[src/rtl/scr1_dma_pkg.sv]
// Shared types for the TCM DMA engine: memory-interface enums (mirroring
// scr1_memif.svh), DMA mode/state enums and the address step.
package scr1_dma_pkg;

  typedef enum logic {
    SCR1_MEM_CMD_RD = 1'b0,
    SCR1_MEM_CMD_WR = 1'b1
  } type_scr1_mem_cmd_e;

  typedef enum logic [1:0] {
    SCR1_MEM_WIDTH_BYTE  = 2'b00,
    SCR1_MEM_WIDTH_HWORD = 2'b01,
    SCR1_MEM_WIDTH_WORD  = 2'b10
  } type_scr1_mem_width_e;

  typedef enum logic [1:0] {
    SCR1_MEM_RESP_NOTRDY = 2'b00,
    SCR1_MEM_RESP_RDY_OK = 2'b01,
    SCR1_MEM_RESP_RDY_ER = 2'b10
  } type_scr1_mem_resp_e;

  typedef enum logic [1:0] {
    SCR1_DMA_FILL  = 2'd0,
    SCR1_DMA_CHECK = 2'd1,
    SCR1_DMA_COPY  = 2'd2
  } scr1_dma_mode_e;

  typedef enum logic [2:0] {
    StIdle,
    StRdReq,
    StRdResp,
    StWrReq,
    StWrResp,
    StGap,
    StFin
  } scr1_dma_state_e;

  localparam int unsigned SCR1_DMA_ADDR_STEP = 4;

  // Encoding 3 is reserved and behaves as FILL.
  function automatic scr1_dma_mode_e scr1_dma_decode_mode(input logic [1:0] raw);
    case (raw)
      2'd1:    return SCR1_DMA_CHECK;
      2'd2:    return SCR1_DMA_COPY;
      default: return SCR1_DMA_FILL;
    endcase
  endfunction

endpackage

[src/rtl/scr1_tcm_dma.sv]
// Word-granular fill/check/copy engine acting as a requester on an SCR1
// dmem-style interface. One transaction outstanding; req drops for one cycle
// between transactions.
module scr1_tcm_dma
  import scr1_dma_pkg::*;
#(
  parameter int unsigned AWIDTH = 32,
  parameter int unsigned DWIDTH = 32,
  parameter int unsigned LWIDTH = 16
) (
  input  logic                 clk,
  input  logic                 rst_n,
  input  logic                 cfg_start,
  input  logic [1:0]           cfg_mode,
  input  logic [AWIDTH-1:0]    cfg_src_addr,
  input  logic [AWIDTH-1:0]    cfg_dst_addr,
  input  logic [LWIDTH-1:0]    cfg_len,
  input  logic [31:0]          cfg_pattern,
  input  logic                 cfg_incr,
  output logic                 busy,
  output logic                 done,
  output logic                 bus_err,
  output logic                 mism,
  output logic [AWIDTH-1:0]    err_addr,
  output logic [LWIDTH-1:0]    mism_cnt,
  output logic                 dmem_req,
  input  logic                 dmem_req_ack,
  output type_scr1_mem_cmd_e   dmem_cmd,
  output type_scr1_mem_width_e dmem_width,
  output logic [AWIDTH-1:0]    dmem_addr,
  output logic [DWIDTH-1:0]    dmem_wdata,
  input  logic [DWIDTH-1:0]    dmem_rdata,
  input  type_scr1_mem_resp_e  dmem_resp
);

  localparam logic [AWIDTH-1:0] ADDR_MASK = ~AWIDTH'(3);
  localparam logic [AWIDTH-1:0] ADDR_INC  = AWIDTH'(SCR1_DMA_ADDR_STEP);

  scr1_dma_state_e    state_q, state_d;
  scr1_dma_mode_e     mode_q, mode_d;
  logic [AWIDTH-1:0]  src_q, src_d, dst_q, dst_d;
  logic [LWIDTH-1:0]  cnt_q, cnt_d;
  logic [31:0]        pat_q, pat_d;
  logic               incr_q, incr_d;
  logic               req_q, req_d;
  type_scr1_mem_cmd_e cmd_q, cmd_d;
  logic [AWIDTH-1:0]  addr_q, addr_d;
  // Doubles as the COPY hold register.
  logic [DWIDTH-1:0]  wdata_q, wdata_d;
  logic               busy_q, busy_d, done_q, done_d;
  logic               bus_err_q, bus_err_d, mism_q, mism_d;
  logic [AWIDTH-1:0]  err_addr_q, err_addr_d;
  logic [LWIDTH-1:0]  mism_cnt_q, mism_cnt_d;

  logic               cpl;
  logic               first_err;
  logic [AWIDTH-1:0]  src_nxt, dst_nxt;
  logic [31:0]        pat_nxt;

  assign src_nxt   = src_q + ADDR_INC;
  assign dst_nxt   = dst_q + ADDR_INC;
  assign pat_nxt   = pat_q + 32'(incr_q);
  assign first_err = !(bus_err_q || mism_q);

  // Next-state, request sequencing and status update.
  always_comb begin
    state_d    = state_q;
    mode_d     = mode_q;
    src_d      = src_q;
    dst_d      = dst_q;
    cnt_d      = cnt_q;
    pat_d      = pat_q;
    incr_d     = incr_q;
    req_d      = req_q;
    cmd_d      = cmd_q;
    addr_d     = addr_q;
    wdata_d    = wdata_q;
    bus_err_d  = bus_err_q;
    mism_d     = mism_q;
    err_addr_d = err_addr_q;
    mism_cnt_d = mism_cnt_q;
    cpl        = 1'b0;

    unique case (state_q)
      StIdle, StFin: begin
        state_d = StIdle;
        if (cfg_start) begin
          mode_d     = scr1_dma_decode_mode(cfg_mode);
          src_d      = cfg_src_addr & ADDR_MASK;
          dst_d      = cfg_dst_addr & ADDR_MASK;
          cnt_d      = cfg_len;
          pat_d      = cfg_pattern;
          incr_d     = cfg_incr;
          bus_err_d  = 1'b0;
          mism_d     = 1'b0;
          err_addr_d = '0;
          mism_cnt_d = '0;
          if (cfg_len == '0) begin
            state_d = StFin;
          end else begin
            req_d = 1'b1;
            if (mode_d == SCR1_DMA_FILL) begin
              state_d = StWrReq;
              cmd_d   = SCR1_MEM_CMD_WR;
              addr_d  = dst_d;
              wdata_d = cfg_pattern;
            end else begin
              state_d = StRdReq;
              cmd_d   = SCR1_MEM_CMD_RD;
              addr_d  = (mode_d == SCR1_DMA_COPY) ? src_d : dst_d;
            end
          end
        end
      end
      StRdReq, StWrReq: begin
        if (dmem_req_ack) begin
          if (dmem_resp == SCR1_MEM_RESP_NOTRDY) begin
            req_d   = 1'b0;
            state_d = (state_q == StRdReq) ? StRdResp : StWrResp;
          end else begin
            cpl = 1'b1;
          end
        end
      end
      StRdResp, StWrResp: begin
        cpl = (dmem_resp != SCR1_MEM_RESP_NOTRDY);
      end
      StGap: begin
        if (cnt_q == '0) begin
          state_d = StFin;
        end else begin
          req_d   = 1'b1;
          state_d = (cmd_q == SCR1_MEM_CMD_WR) ? StWrReq : StRdReq;
        end
      end
      default: state_d = StIdle;
    endcase

    // Completion: prepare the next request's cmd/addr/wdata while req is low.
    if (cpl) begin
      req_d   = 1'b0;
      state_d = StGap;
      if (dmem_resp == SCR1_MEM_RESP_RDY_ER) begin
        bus_err_d = 1'b1;
        if (first_err) err_addr_d = addr_q;
        state_d = StFin;
      end else if (cmd_q == SCR1_MEM_CMD_RD && mode_q == SCR1_DMA_COPY) begin
        cmd_d   = SCR1_MEM_CMD_WR;
        addr_d  = dst_q;
        wdata_d = dmem_rdata;
      end else begin
        cnt_d = cnt_q - LWIDTH'(1);
        dst_d = dst_nxt;
        pat_d = pat_nxt;
        if (cmd_q == SCR1_MEM_CMD_RD) begin
          if (dmem_rdata != pat_q) begin
            mism_d = 1'b1;
            if (first_err) err_addr_d = addr_q;
            if (mism_cnt_q != '1) mism_cnt_d = mism_cnt_q + LWIDTH'(1);
          end
          addr_d = dst_nxt;
        end else if (mode_q == SCR1_DMA_COPY) begin
          src_d  = src_nxt;
          cmd_d  = SCR1_MEM_CMD_RD;
          addr_d = src_nxt;
        end else begin
          addr_d  = dst_nxt;
          wdata_d = pat_nxt;
        end
      end
    end

    busy_d = !(state_d inside {StIdle, StFin});
    done_d = (state_d == StFin);
  end

  // State and registered outputs.
  always_ff @(posedge clk or negedge rst_n) begin
    if (!rst_n) begin
      state_q    <= StIdle;
      mode_q     <= SCR1_DMA_FILL;
      src_q      <= '0;
      dst_q      <= '0;
      cnt_q      <= '0;
      pat_q      <= '0;
      incr_q     <= 1'b0;
      req_q      <= 1'b0;
      cmd_q      <= SCR1_MEM_CMD_RD;
      addr_q     <= '0;
      wdata_q    <= '0;
      busy_q     <= 1'b0;
      done_q     <= 1'b0;
      bus_err_q  <= 1'b0;
      mism_q     <= 1'b0;
      err_addr_q <= '0;
      mism_cnt_q <= '0;
    end else begin
      state_q    <= state_d;
      mode_q     <= mode_d;
      src_q      <= src_d;
      dst_q      <= dst_d;
      cnt_q      <= cnt_d;
      pat_q      <= pat_d;
      incr_q     <= incr_d;
      req_q      <= req_d;
      cmd_q      <= cmd_d;
      addr_q     <= addr_d;
      wdata_q    <= wdata_d;
      busy_q     <= busy_d;
      done_q     <= done_d;
      bus_err_q  <= bus_err_d;
      mism_q     <= mism_d;
      err_addr_q <= err_addr_d;
      mism_cnt_q <= mism_cnt_d;
    end
  end

  assign busy       = busy_q;
  assign done       = done_q;
  assign bus_err    = bus_err_q;
  assign mism       = mism_q;
  assign err_addr   = err_addr_q;
  assign mism_cnt   = mism_cnt_q;
  assign dmem_req   = req_q;
  assign dmem_cmd   = cmd_q;
  assign dmem_width = SCR1_MEM_WIDTH_WORD;
  assign dmem_addr  = addr_q;
  assign dmem_wdata = wdata_q;

endmodule
[config.mk]
export PLATFORM = asap7
export DESIGN_NAME = scr1_tcm_dma
export DESIGN_NICKNAME = d
export VERILOG_FILES = /design/src/rtl/scr1_dma_pkg.sv /design/src/rtl/scr1_tcm_dma.sv
export SDC_FILE = /design/constraint.sdc
export NUM_CORES = 1
export LEC_CHECK = 0
export ABC_AREA = 1
export ABC_CLOCK_PERIOD_IN_PS = 341
export BUFFER_PORTS_ARGS = -buffer_cell BUFx2_ASAP7_75t_R
export CORE_MARGIN = 3
export CORE_UTILIZATION = 54
export CORNER = TC
export DETAILED_ROUTE_END_ITERATION = 16
export PLACE_DENSITY = 0.8
export SLEW_MARGIN = 20
export SYNTH_ARGS = -nofsm -noshare
export SYNTH_HDL_FRONTEND = slang
export SYNTH_SLANG_ARGS = --single-unit
[constraint.sdc]
# times in ps, capacitances in fF
create_clock -name clk -period 341 [get_ports clk]
set_clock_uncertainty 5 [all_clocks]
set_input_delay 68.2 -clock clk [delete_from_list [all_inputs] [get_ports clk]]
set_output_delay 68.2 -clock clk [all_outputs]
set_load 5 [all_outputs]
Word level (Yosys, flattened, before mapping)
Cells that the tools add are included.

Bits in registers: 236. Bits of input ports: 153.

Add/subtract/negate cells: 5. Eq/ne operators: 19. Muxes and demuxes: 101. Bitwise logic cells: 1. Reduce and logical (&&, ||, !) cells: 17.

Operators by type and width (number): 32-bit 2-to-1 mux (44); 16-bit 2-to-1 mux (13); 32-bit by 3-bit adder with 32-bit output (second input constant) (2); 32-bit by 1-bit adder with 32-bit output (1); 16-bit logical NOT (2); 32-bit inequality test (1); 1-bit 2-to-1 mux (28); 3-bit 2-to-1 mux (7); 16-bit by 1-bit adder with 16-bit output (second input constant) (1); 16-bit inequality test (second input constant) (1); 16-bit by 1-bit subtractor with 16-bit output (second input constant) (1); 3-bit inequality test (second input constant) (5); 3-bit equality test (second input constant) (4); 3-bit one-hot mux with 4 select lines (1); 2-bit 2-to-1 mux (5); 2-bit equality test (second input constant) (4); 3-bit by 2-bit equality test with 1-bit output (second input constant) (2); 3-bit logical NOT (2); 6-bit AND reduction (1); 2-bit OR reduction (3); 2-bit logical NOT (2); 2-bit one-hot mux with 2 select lines (1); 2-bit nonzero test (2); 4-bit nonzero test (1); other kinds (9) (9).

Longest topological paths before layout
Gate-level depths: netlist (run 1).

Depth after elaboration: 14. Mapped depth: 12. Gate-level depth less buffers: 11.

Least setup slack after synthesis (run 1)
OpenSTA, ideal clock, no wires.

Path kind: register to register. Start point: register state_q[1]. End point: register wdata_q[25] (netlist: dmem_wdata[25]). Arrival: 313.0 ps. Data required time: 307.7 ps. Path slack: -5.3 ps. Stages on the path, launching flop included: 10. Buffers on the path: 2. Cells stage by stage: DFFASRHQNx1 -> XNOR2x1 -> NAND3x2 -> NOR2x1 -> NAND2x1 -> BUFx3 -> BUFx2 -> NOR2x1 -> OR3x1 -> OAI21x1.

Word-level cells in the longest chain between the ends: 8. Elaborated cells on any way between the ends: 16. Classes of those cells: eq/ne (5); mux (7); reduce/logical (4).

Ends and longest elaborated chain: from (decl) (line scr1_tcm_dma.sv:39) `scr1_dma_state_e state_q, state_d;`; from (signal assigned) (line scr1_tcm_dma.sv:180) `state_q <= StIdle;`; from (signal assigned) (line scr1_tcm_dma.sv:198) `state_q <= state_d;`; 3-bit equality test or 3-bit logical NOT (tied branches) (line scr1_tcm_dma.sv:84) `unique case (state_q)`; 2-bit OR reduction (line scr1_tcm_dma.sv:84); 32-bit 2-to-1 mux (line scr1_tcm_dma.sv:84); 32-bit 2-to-1 mux (line scr1_tcm_dma.sv:162) `end else if (mode_q == SCR1_DMA_COPY) begin`; 32-bit 2-to-1 mux (line scr1_tcm_dma.sv:155) `if (cmd_q == SCR1_MEM_CMD_RD) begin`; 32-bit 2-to-1 mux (line scr1_tcm_dma.sv:147) `end else if (cmd_q == SCR1_MEM_CMD_RD && mode_q == SCR1_DMA_COPY) begin`; 32-bit 2-to-1 mux (line scr1_tcm_dma.sv:143) `if (dmem_resp == SCR1_MEM_RESP_RDY_ER) begin`; 32-bit 2-to-1 mux * (line scr1_tcm_dma.sv:140) `if (cpl) begin`; via wdata_d[25] (line scr1_tcm_dma.sv:49) `logic [DWIDTH-1:0] wdata_q, wdata_d;`; to (signal assigned) (line scr1_tcm_dma.sv:208) `wdata_q <= wdata_d;`; to (decl) (line scr1_tcm_dma.sv:49).

Mark *: on every way through the listed nets, which the timed path passes. The rest lies on a longest branch. A chain may end at the register's enable or synchronous reset.

Worst setup path in the final report (run 1)
Start point: register state_q[2]. End point: register pat_q[29].

Word-level cells in the longest chain between the ends: 6. Elaborated cells on any way between the ends: 14. Classes of those cells: eq/ne (5); mux (5); reduce/logical (4).

Ends and longest elaborated chain: 3-bit equality test or 3-bit logical NOT (tied branches) (line scr1_tcm_dma.sv:84); 2-bit OR reduction (line scr1_tcm_dma.sv:84); 32-bit 2-to-1 mux (line scr1_tcm_dma.sv:84); 32-bit 2-to-1 mux (line scr1_tcm_dma.sv:147); 32-bit 2-to-1 mux (line scr1_tcm_dma.sv:143); 32-bit 2-to-1 mux * (line scr1_tcm_dma.sv:140); to (signal assigned) (line scr1_tcm_dma.sv:203) `pat_q <= pat_d;`; to (decl) (line scr1_tcm_dma.sv:43) `logic [31:0] pat_q, pat_d;`.

Every way passes the cells marked *; elsewhere a longest branch is shown, timed or not.

==> results of run 1 <==
==> flip-flops by register name (all words and copies together), names as in the netlist, 2 cells and up <==
name        cells
dst_q          32
dmem_wdata     32
err_addr       32
dmem_addr      32
mode_q          2
pat_q          32
src_q          32
mism_cnt       16
state_q         3
cnt_q          16
==> kinds of logic (layout without fill, tap and decap cells) <==
| kind of cell | count (synthesis) | after routing | share of synthesized area |
|---|---|---|---|
| xor+xnor | 110 | 110 | 0.0672 |
| buf+inv | 389 | 780 | 0.0787 |
| simple gates | 798 | 798 | 0.277 |
| flops | 236 | 236 | 0.341 |
| compound gates | 538 | 538 | 0.237 |
| other cells | 2 | 238 | 0.000333 |
==> layer usage <==
metal | part of all wire | global-route usage
M4 | 0.16 | 0.0445
M6 | 0.00081 | 0
M5 | 0.058 | 0.0381
M2 | 0.32 | 0.232
M7 | 0 | 0
M3 | 0.47 | 0.208
==> layout by cell type, fill, tap and decap left out, types with 8 or more instances in the layout <==
master,Yosys,layout
AND2x2_ASAP7_75t_R,176,171
AND3x1_ASAP7_75t_R,57,56
AND4x1_ASAP7_75t_R,13,13
AO21x1_ASAP7_75t_R,130,129
AO221x1_ASAP7_75t_R,45,45
AO22x1_ASAP7_75t_R,46,21
AO22x2_ASAP7_75t_R,0,25
AO32x1_ASAP7_75t_R,9,9
AOI21x1_ASAP7_75t_R,91,91
AOI22x1_ASAP7_75t_R,25,25
BUFx10_ASAP7_75t_R,0,8
BUFx12f_ASAP7_75t_R,0,9
BUFx16f_ASAP7_75t_R,0,16
BUFx2_ASAP7_75t_R,84,288
BUFx3_ASAP7_75t_R,13,120
BUFx6f_ASAP7_75t_R,4,39
DFFASRHQNx1_ASAP7_75t_R,236,236
INVx1_ASAP7_75t_R,278,273
INVx2_ASAP7_75t_R,7,8
NAND2x1_ASAP7_75t_R,271,265
NAND2x2_ASAP7_75t_R,5,11
NAND3x1_ASAP7_75t_R,15,15
NOR2x1_ASAP7_75t_R,202,196
NOR2x2_ASAP7_75t_R,4,10
NOR3x1_ASAP7_75t_R,8,8
OA211x2_ASAP7_75t_R,8,8
OA21x2_ASAP7_75t_R,27,27
OAI21x1_ASAP7_75t_R,135,135
OAI22x1_ASAP7_75t_R,15,15
OR3x1_ASAP7_75t_R,25,25
OR4x1_ASAP7_75t_R,13,13
TIEHIx1_ASAP7_75t_R,1,237
XNOR2x2_ASAP7_75t_R,27,27
XOR2x2_ASAP7_75t_R,82,82
==> timing repair <==
action / in CTS / in global routing
pin swaps: 1 / 32
resized for setup: 6 / 78
hold buffers: 19 / 3
hold endpoints to repair: 71 / 3
setup buffers: 5 / 21
cloned: 0 / 9
endpoints found under the setup margin: 24 / 151
==> path summary, 6_finish.rpt <==
path	startpoint	endpoint	slack, ps	cells past startpoint
setup reg to reg	state_q[2]	pat_q[29]	-3	11
hold / removal	cfg_dst_addr[26]	dst_q[26]	2	3
hold reg to reg	dmem_req	dmem_req	53	1
max in group asynchronous	rst_n	pat_q[21]	187	4
setup / recovery	state_q[2]	pat_q[29]	-3	11
min in group asynchronous	rst_n	src_q[20]	14	3
==> power breakdown <==
part	internal, mW	switching [mW]	total, mW
Sequential	1.28	0.270	1.55
Combinational	1.77	2.28	4.05
Clock	0.376	0.318	0.694
Total	3.42	2.87	6.30
==> stage by stage <==
stage          hold WS, ps  area, um2  setup TNS, ps  utilization
3_3_place_gp          53.1        304          -26.3        0.639
5_1_grt              0.249        320           -778        0.672
3_5_place_dp          53.4        304          -95.8        0.639
4_1_cts              0.309        313          -7.26        0.658
2_1_floorplan         42.0        273              0            -
6_report              2.35        320          -42.7        0.672
==> final cells by class <==
cell class	instances	area [um2]
multi-input cells	1446	154
well taps	160	4.67
flip-flops and latches	236	89.5
fillers	2410	156
clock inverters	6	0.525
repair buffers	465	41.8
inverters	287	12.9
tie cells	238	10.4
clock buffers	22	5.98
==> critical path: stages, from the launching register on <==
cell and delay [ps]:
DFFASRHQNx1_ASAP7_75t_R 74, INVx2_ASAP7_75t_R 20, NOR2x2_ASAP7_75t_R 14, NAND2x1_ASAP7_75t_R 21, OAI21x1_ASAP7_75t_R 22, NAND2x2_ASAP7_75t_R 27
NOR2x2_ASAP7_75t_R 25, NOR2x2_ASAP7_75t_R 29, BUFx6f_ASAP7_75t_R 24, BUFx12f_ASAP7_75t_R 17, AO22x2_ASAP7_75t_R 23, AO21x1_ASAP7_75t_R 16
==> impl_metrics.tcl, run 1 <==
set metrics [dict create \
    status "finished, violations left" \
    violations "setup timing" \
    ys_ff_latch 236 \
    m4RoutedLength_um 1180 \
    tritoncts_clock_tree "built" \
    critPathLaunchType "register" \
    timing.critical_path.to_type "register" \
    cts_inserted_buffers 16 \
    list_of_most_frequent_post_synthesis_cells "INVx1_ASAP7_75t_R (278), NAND2x1_ASAP7_75t_R (271), DFFASRHQNx1_ASAP7_75t_R (236)" \
    drt-wirelength-per-cell_um 2.60 \
    total_leakage_power_nw 244 \
    yosysWarnings 1 \
    cts-root-to-sink-buffers 3 \
    design.die.area_um2 787 \
    period_utilization 1.01 \
    avgSynthCellArea_um2 0.127 \
    worst_ir_drop_vdd_v 0.0115 \
    hold_viol_final 0 \
    worstSkewPairLatency_ps 88 \
    synthFlopType "DFFASRHQNx1_ASAP7_75t_R" \
    start_util 0.552 \
    area_growth_pct 21.6 \
    synth_top_cells_by_area "DFFASRHQNx1_ASAP7_75t_R (34%), NAND2x1_ASAP7_75t_R (9.0%), NOR2x1_ASAP7_75t_R (6.7%)" \
    vias 21300 \
    netlist-cell-type-count 41 \
    globalplace.congestion 0.612 \
    min-delay-path-class "in2reg" \
    floorplan.core_area_um2 476 \
    drt-pass1-iter-count 4 \
    stdcell_count 2860 \
    die_h_um 28.1 \
    tightestPinTransition_ps 152 \
    crit_arrival_ps 405 \
    core.rowCount 80 \
    worst_slew_margin_rel 0.525 \
    layout-drive-gt1-share 0.327 \
    grt_pass1_vias 18900 \
    async_reset_ff_frac 1.00 \
    antenna_cells 0 \
    dieWidth_um 28.1 \
    detail_route.wirelength.m2_um 2360 \
    synth.top_cell.area_share 0.341 \
    synth_sequential_area_ratio 0.341 \
    place_hpwl_um 5800 \
    clock_transition_at_the_registers_of_the_reported_paths_ps 16 \
    max_cap_viol_count 0 \
    totalWireLength_um 7450 \
    grt_first_pass_wirelength_um 10800 \
    vias_per_cell 7.44 \
    synth_most_common_cell "INVx1_ASAP7_75t_R" \
    period_needed_ps 344 \
    placement.setup.worst_slack_ps -6.19 \
    worst_setup_slack_after_layout_ps -3.13 \
    placed_cells 2775 \
    number_of_standard_cells_after_synthesis 2073 \
    h-tree-depth 1 \
    cts_sinks 236 \
    post_synth_instance_area_um2 263 \
    path_class "reg2reg" \
    detail_route.drc_violations 0 \
    required_ps 402 \
    post-synth-top-area-cell "DFFASRHQNx1_ASAP7_75t_R" \
    clock.fmax_ghz 2.91 \
    timing.final.setup_violations 30 \
    detail-route-antenna-nets 0 \
    number_of_input_and_output_port_buffers_inserted 266 \
    power_per_cell_area_nw_per_um2 19700 \
    ioPinCount 273 \
    grt_overflow_total 0 \
    m3WireLength_um 3470 \
    total_power_mw 6.30 \
    grt_start_max_net_pins 60 \
    timing_max_transition_violations_final 0 \
    clock-root-buffer "BUFx8_ASAP7_75t_R" \
    rsz0062_at_grt "yes" \
    detailedRoute.firstIterationViolations 378 \
    critPathMaxFanout 12 \
    design.final.nets 2843 \
    gr-usage-all-layers 0.107 \
]
No activity file was read; power rests on OpenSTA's default activity.
==> run 2, diff against run 1 <==
RECOVER_POWER = 100   (was unset)
==> run 2 against run 1 <==
Largest cell class unchanged. The flow still finishes with violations (setup timing). Utilization shrank 0.077 points. Setup slack better by 0.40 ps. Maximum frequency is 0.12% higher. Critical path type unchanged.
==> impl_metrics.tcl, run 2 (synthesis gave the netlist of run 1 again) <==
set metrics [dict create \
    totalWireLength_um 7450 \
    power.share.combinational 0.643 \
    start_util 0.552 \
    design.final.nets 2843 \
    timing.critical_path.to_type "register" \
    r2r_start "state_q[2]" \
    violations "setup timing" \
    grt_overflow_total 0 \
    min-delay-path-class "in2reg" \
    rsz0062_at_grt "yes" \
    tightestPinTransition_ps 285 \
    gr-usage-all-layers 0.107 \
    max_cap_viol_count 0 \
    m3WireLength_um 3470 \
    layout.area.seq_um2 89.5 \
    m4RoutedLength_um 1190 \
    reg2reg_slack_ps -3 \
    period_needed_ps 344 \
    timing.final.setup_violations 30 \
    mostFrequentLayoutCell "BUFx2_ASAP7_75t_R" \
    core.rowCount 80 \
    vias_per_cell 7.43 \
    internal_power_mw 3.42 \
    number_of_input_and_output_port_buffers_inserted 266 \
    total_leakage_power_nw 243 \
    worst_slew_margin_rel 0.109 \
    detail-route-antenna-nets 0 \
    timing_max_transition_violations_final 0 \
    dieWidth_um 28.1 \
    hold_viol_final 0 \
    place_hpwl_um 5800 \
    hold_end "dst_q[26]" \
    critPathMaxFanout 12 \
    tritoncts_clock_tree "built" \
    multi_input_comb_area_um2 154 \
    path_class "reg2reg" \
    net_switching_component_of_the_power_mw 2.87 \
    dpl_cell_area_um2 304 \
    grt_start_max_net_pins 60 \
    drt-wirelength-per-cell_um 2.60 \
    period_utilization 1.01 \
    status "finished, violations left" \
    worstSkewPairLatency_ps 88 \
    detail_route.wirelength.m2_um 2350 \
    ioPinCount 273 \
    detailedRoute.firstIterationViolations 358 \
    h-tree-depth 1 \
    detail_route.drc_violations 0 \
    globalplace.congestion 0.612 \
    clock-root-buffer "BUFx8_ASAP7_75t_R" \
    design.die.area_um2 787 \
    stdcell_count 2860 \
    cts_inserted_buffers 16 \
    die_h_um 28.1 \
    worst_setup_slack_after_layout_ps -2.73 \
    area_growth_pct 21.5 \
    critPathLaunchType "register" \
    grt_pass1_vias 18900 \
    sequentialPowerShare 0.246 \
    final_area_um2 319 \
    layout-drive-gt1-share 0.327 \
    drt-pass1-iter-count 4 \
    switching_share 0.456 \
    fillers 2419 \
    timing.rr.end "pat_q[29]" \
    placed_cells 2775 \
    grt_first_pass_wirelength_um 10800 \
    min_path_cells 3 \
    cts_sinks 236 \
    timing.hold.ws_ps 2.22 \
    vias 21300 \
    placement.setup.worst_slack_ps -6.19 \
    worst_ir_drop_vdd_v 0.0115 \
    required_ps 402 \
    antenna_cells 0 \
    min-delay-start "cfg_dst_addr[26]" \
    cts-root-to-sink-buffers 3 \
    clk_pwr_share 0.111 \
    clock_transition_at_the_registers_of_the_reported_paths_ps 16 \
    power_per_cell_area_nw_per_um2 19700 \
    mostFrequentLayoutCells "BUFx2_ASAP7_75t_R (297), INVx1_ASAP7_75t_R (273), NAND2x1_ASAP7_75t_R (265)" \
    crit_arrival_ps 404 \
    ff2ff_path_depth 11 \
    clock.fmax_ghz 2.91 \
    floorplan.core_area_um2 476 \
]
==> run 2: changes by cell type in the layout (fill, tap and decap cells not counted) <==
cell                previous run  this run
BUFx6f_ASAP7_75t_R            39        35
BUFx2_ASAP7_75t_R            288       297
BUFx3_ASAP7_75t_R            120       115
==> run 2: critical path: stages (launching register included) <==
cell and delay [ps]:
DFFASRHQNx1_ASAP7_75t_R 74, INVx2_ASAP7_75t_R 20, NOR2x2_ASAP7_75t_R 14, NAND2x1_ASAP7_75t_R 21, OAI21x1_ASAP7_75t_R 23, NAND2x2_ASAP7_75t_R 27
NOR2x2_ASAP7_75t_R 26, NOR2x2_ASAP7_75t_R 29, BUFx6f_ASAP7_75t_R 24, BUFx12f_ASAP7_75t_R 17, AO22x2_ASAP7_75t_R 23, AO21x1_ASAP7_75t_R 16
==> run 2: what timing repair did <==
action                                  4_1_cts  5_1_grt
gates resized for setup                       6       78
setup buffers                                 5       21
hold buffers                                 19        3
cloned                                        0        9
endpoints found under the setup margin       24      151
endpoints found under the hold margin        71        3
pin swaps                                     1       32
==> run 2: metrics by stage <==
stage                     power (mW)  utilization  TNS, ps
after floorplan                 4.51            -        0
after global placement          5.26        0.639    -26.3
after detailed placement        5.32        0.639    -95.8
after CTS                       6.04        0.658    -7.26
after global routing            6.50        0.671     -776
final                           6.30        0.671    -41.0
==> run 2: worst max path at each step <==
stage,from,endpoint,slack (ps),depth (start not counted)
after floorplan,state_q[2],dmem_addr[14],0.7,11
final,state_q[2],pat_q[29],-3,11
after global routing,state_q[2],pat_q[31],-14,11
after detailed placement,state_q[2],dst_q[11],-6,11
after CTS,state_q[2],src_q[10],-1,11
after global placement,dmem_cmd,dmem_addr[4],-4,6
==> run 2: metal layers <==
metal,track usage,share of wire,vias up
M1,-,-,7743
M2,0.232,0.32,11500
M3,0.208,0.47,1738
M4,0.0445,0.16,236
M5,0.0381,0.058,4
M6,0,0,0
M7,0,0,-
==> run 2: power by group through the flow <==
stage	Clock (mW)	Sequential, mW	Combinational, mW
floorplan	0	1.56	2.95
global placement	0	1.55	3.71
detailed placement	0	1.56	3.76
CTS	0.696	1.55	3.80
global route	0.720	1.57	4.22
finish	0.696	1.55	4.05
==> run 2: area by class of cell <==
cell class,count,area share
multi-input cells,1446,0.482
flip-flops and latches,236,0.280
repair buffers,465,0.130
inverters,287,0.0404
tie cells,238,0.0326
clock buffers,22,0.0187
well taps,160,0.0146
clock inverters,6,0.00164
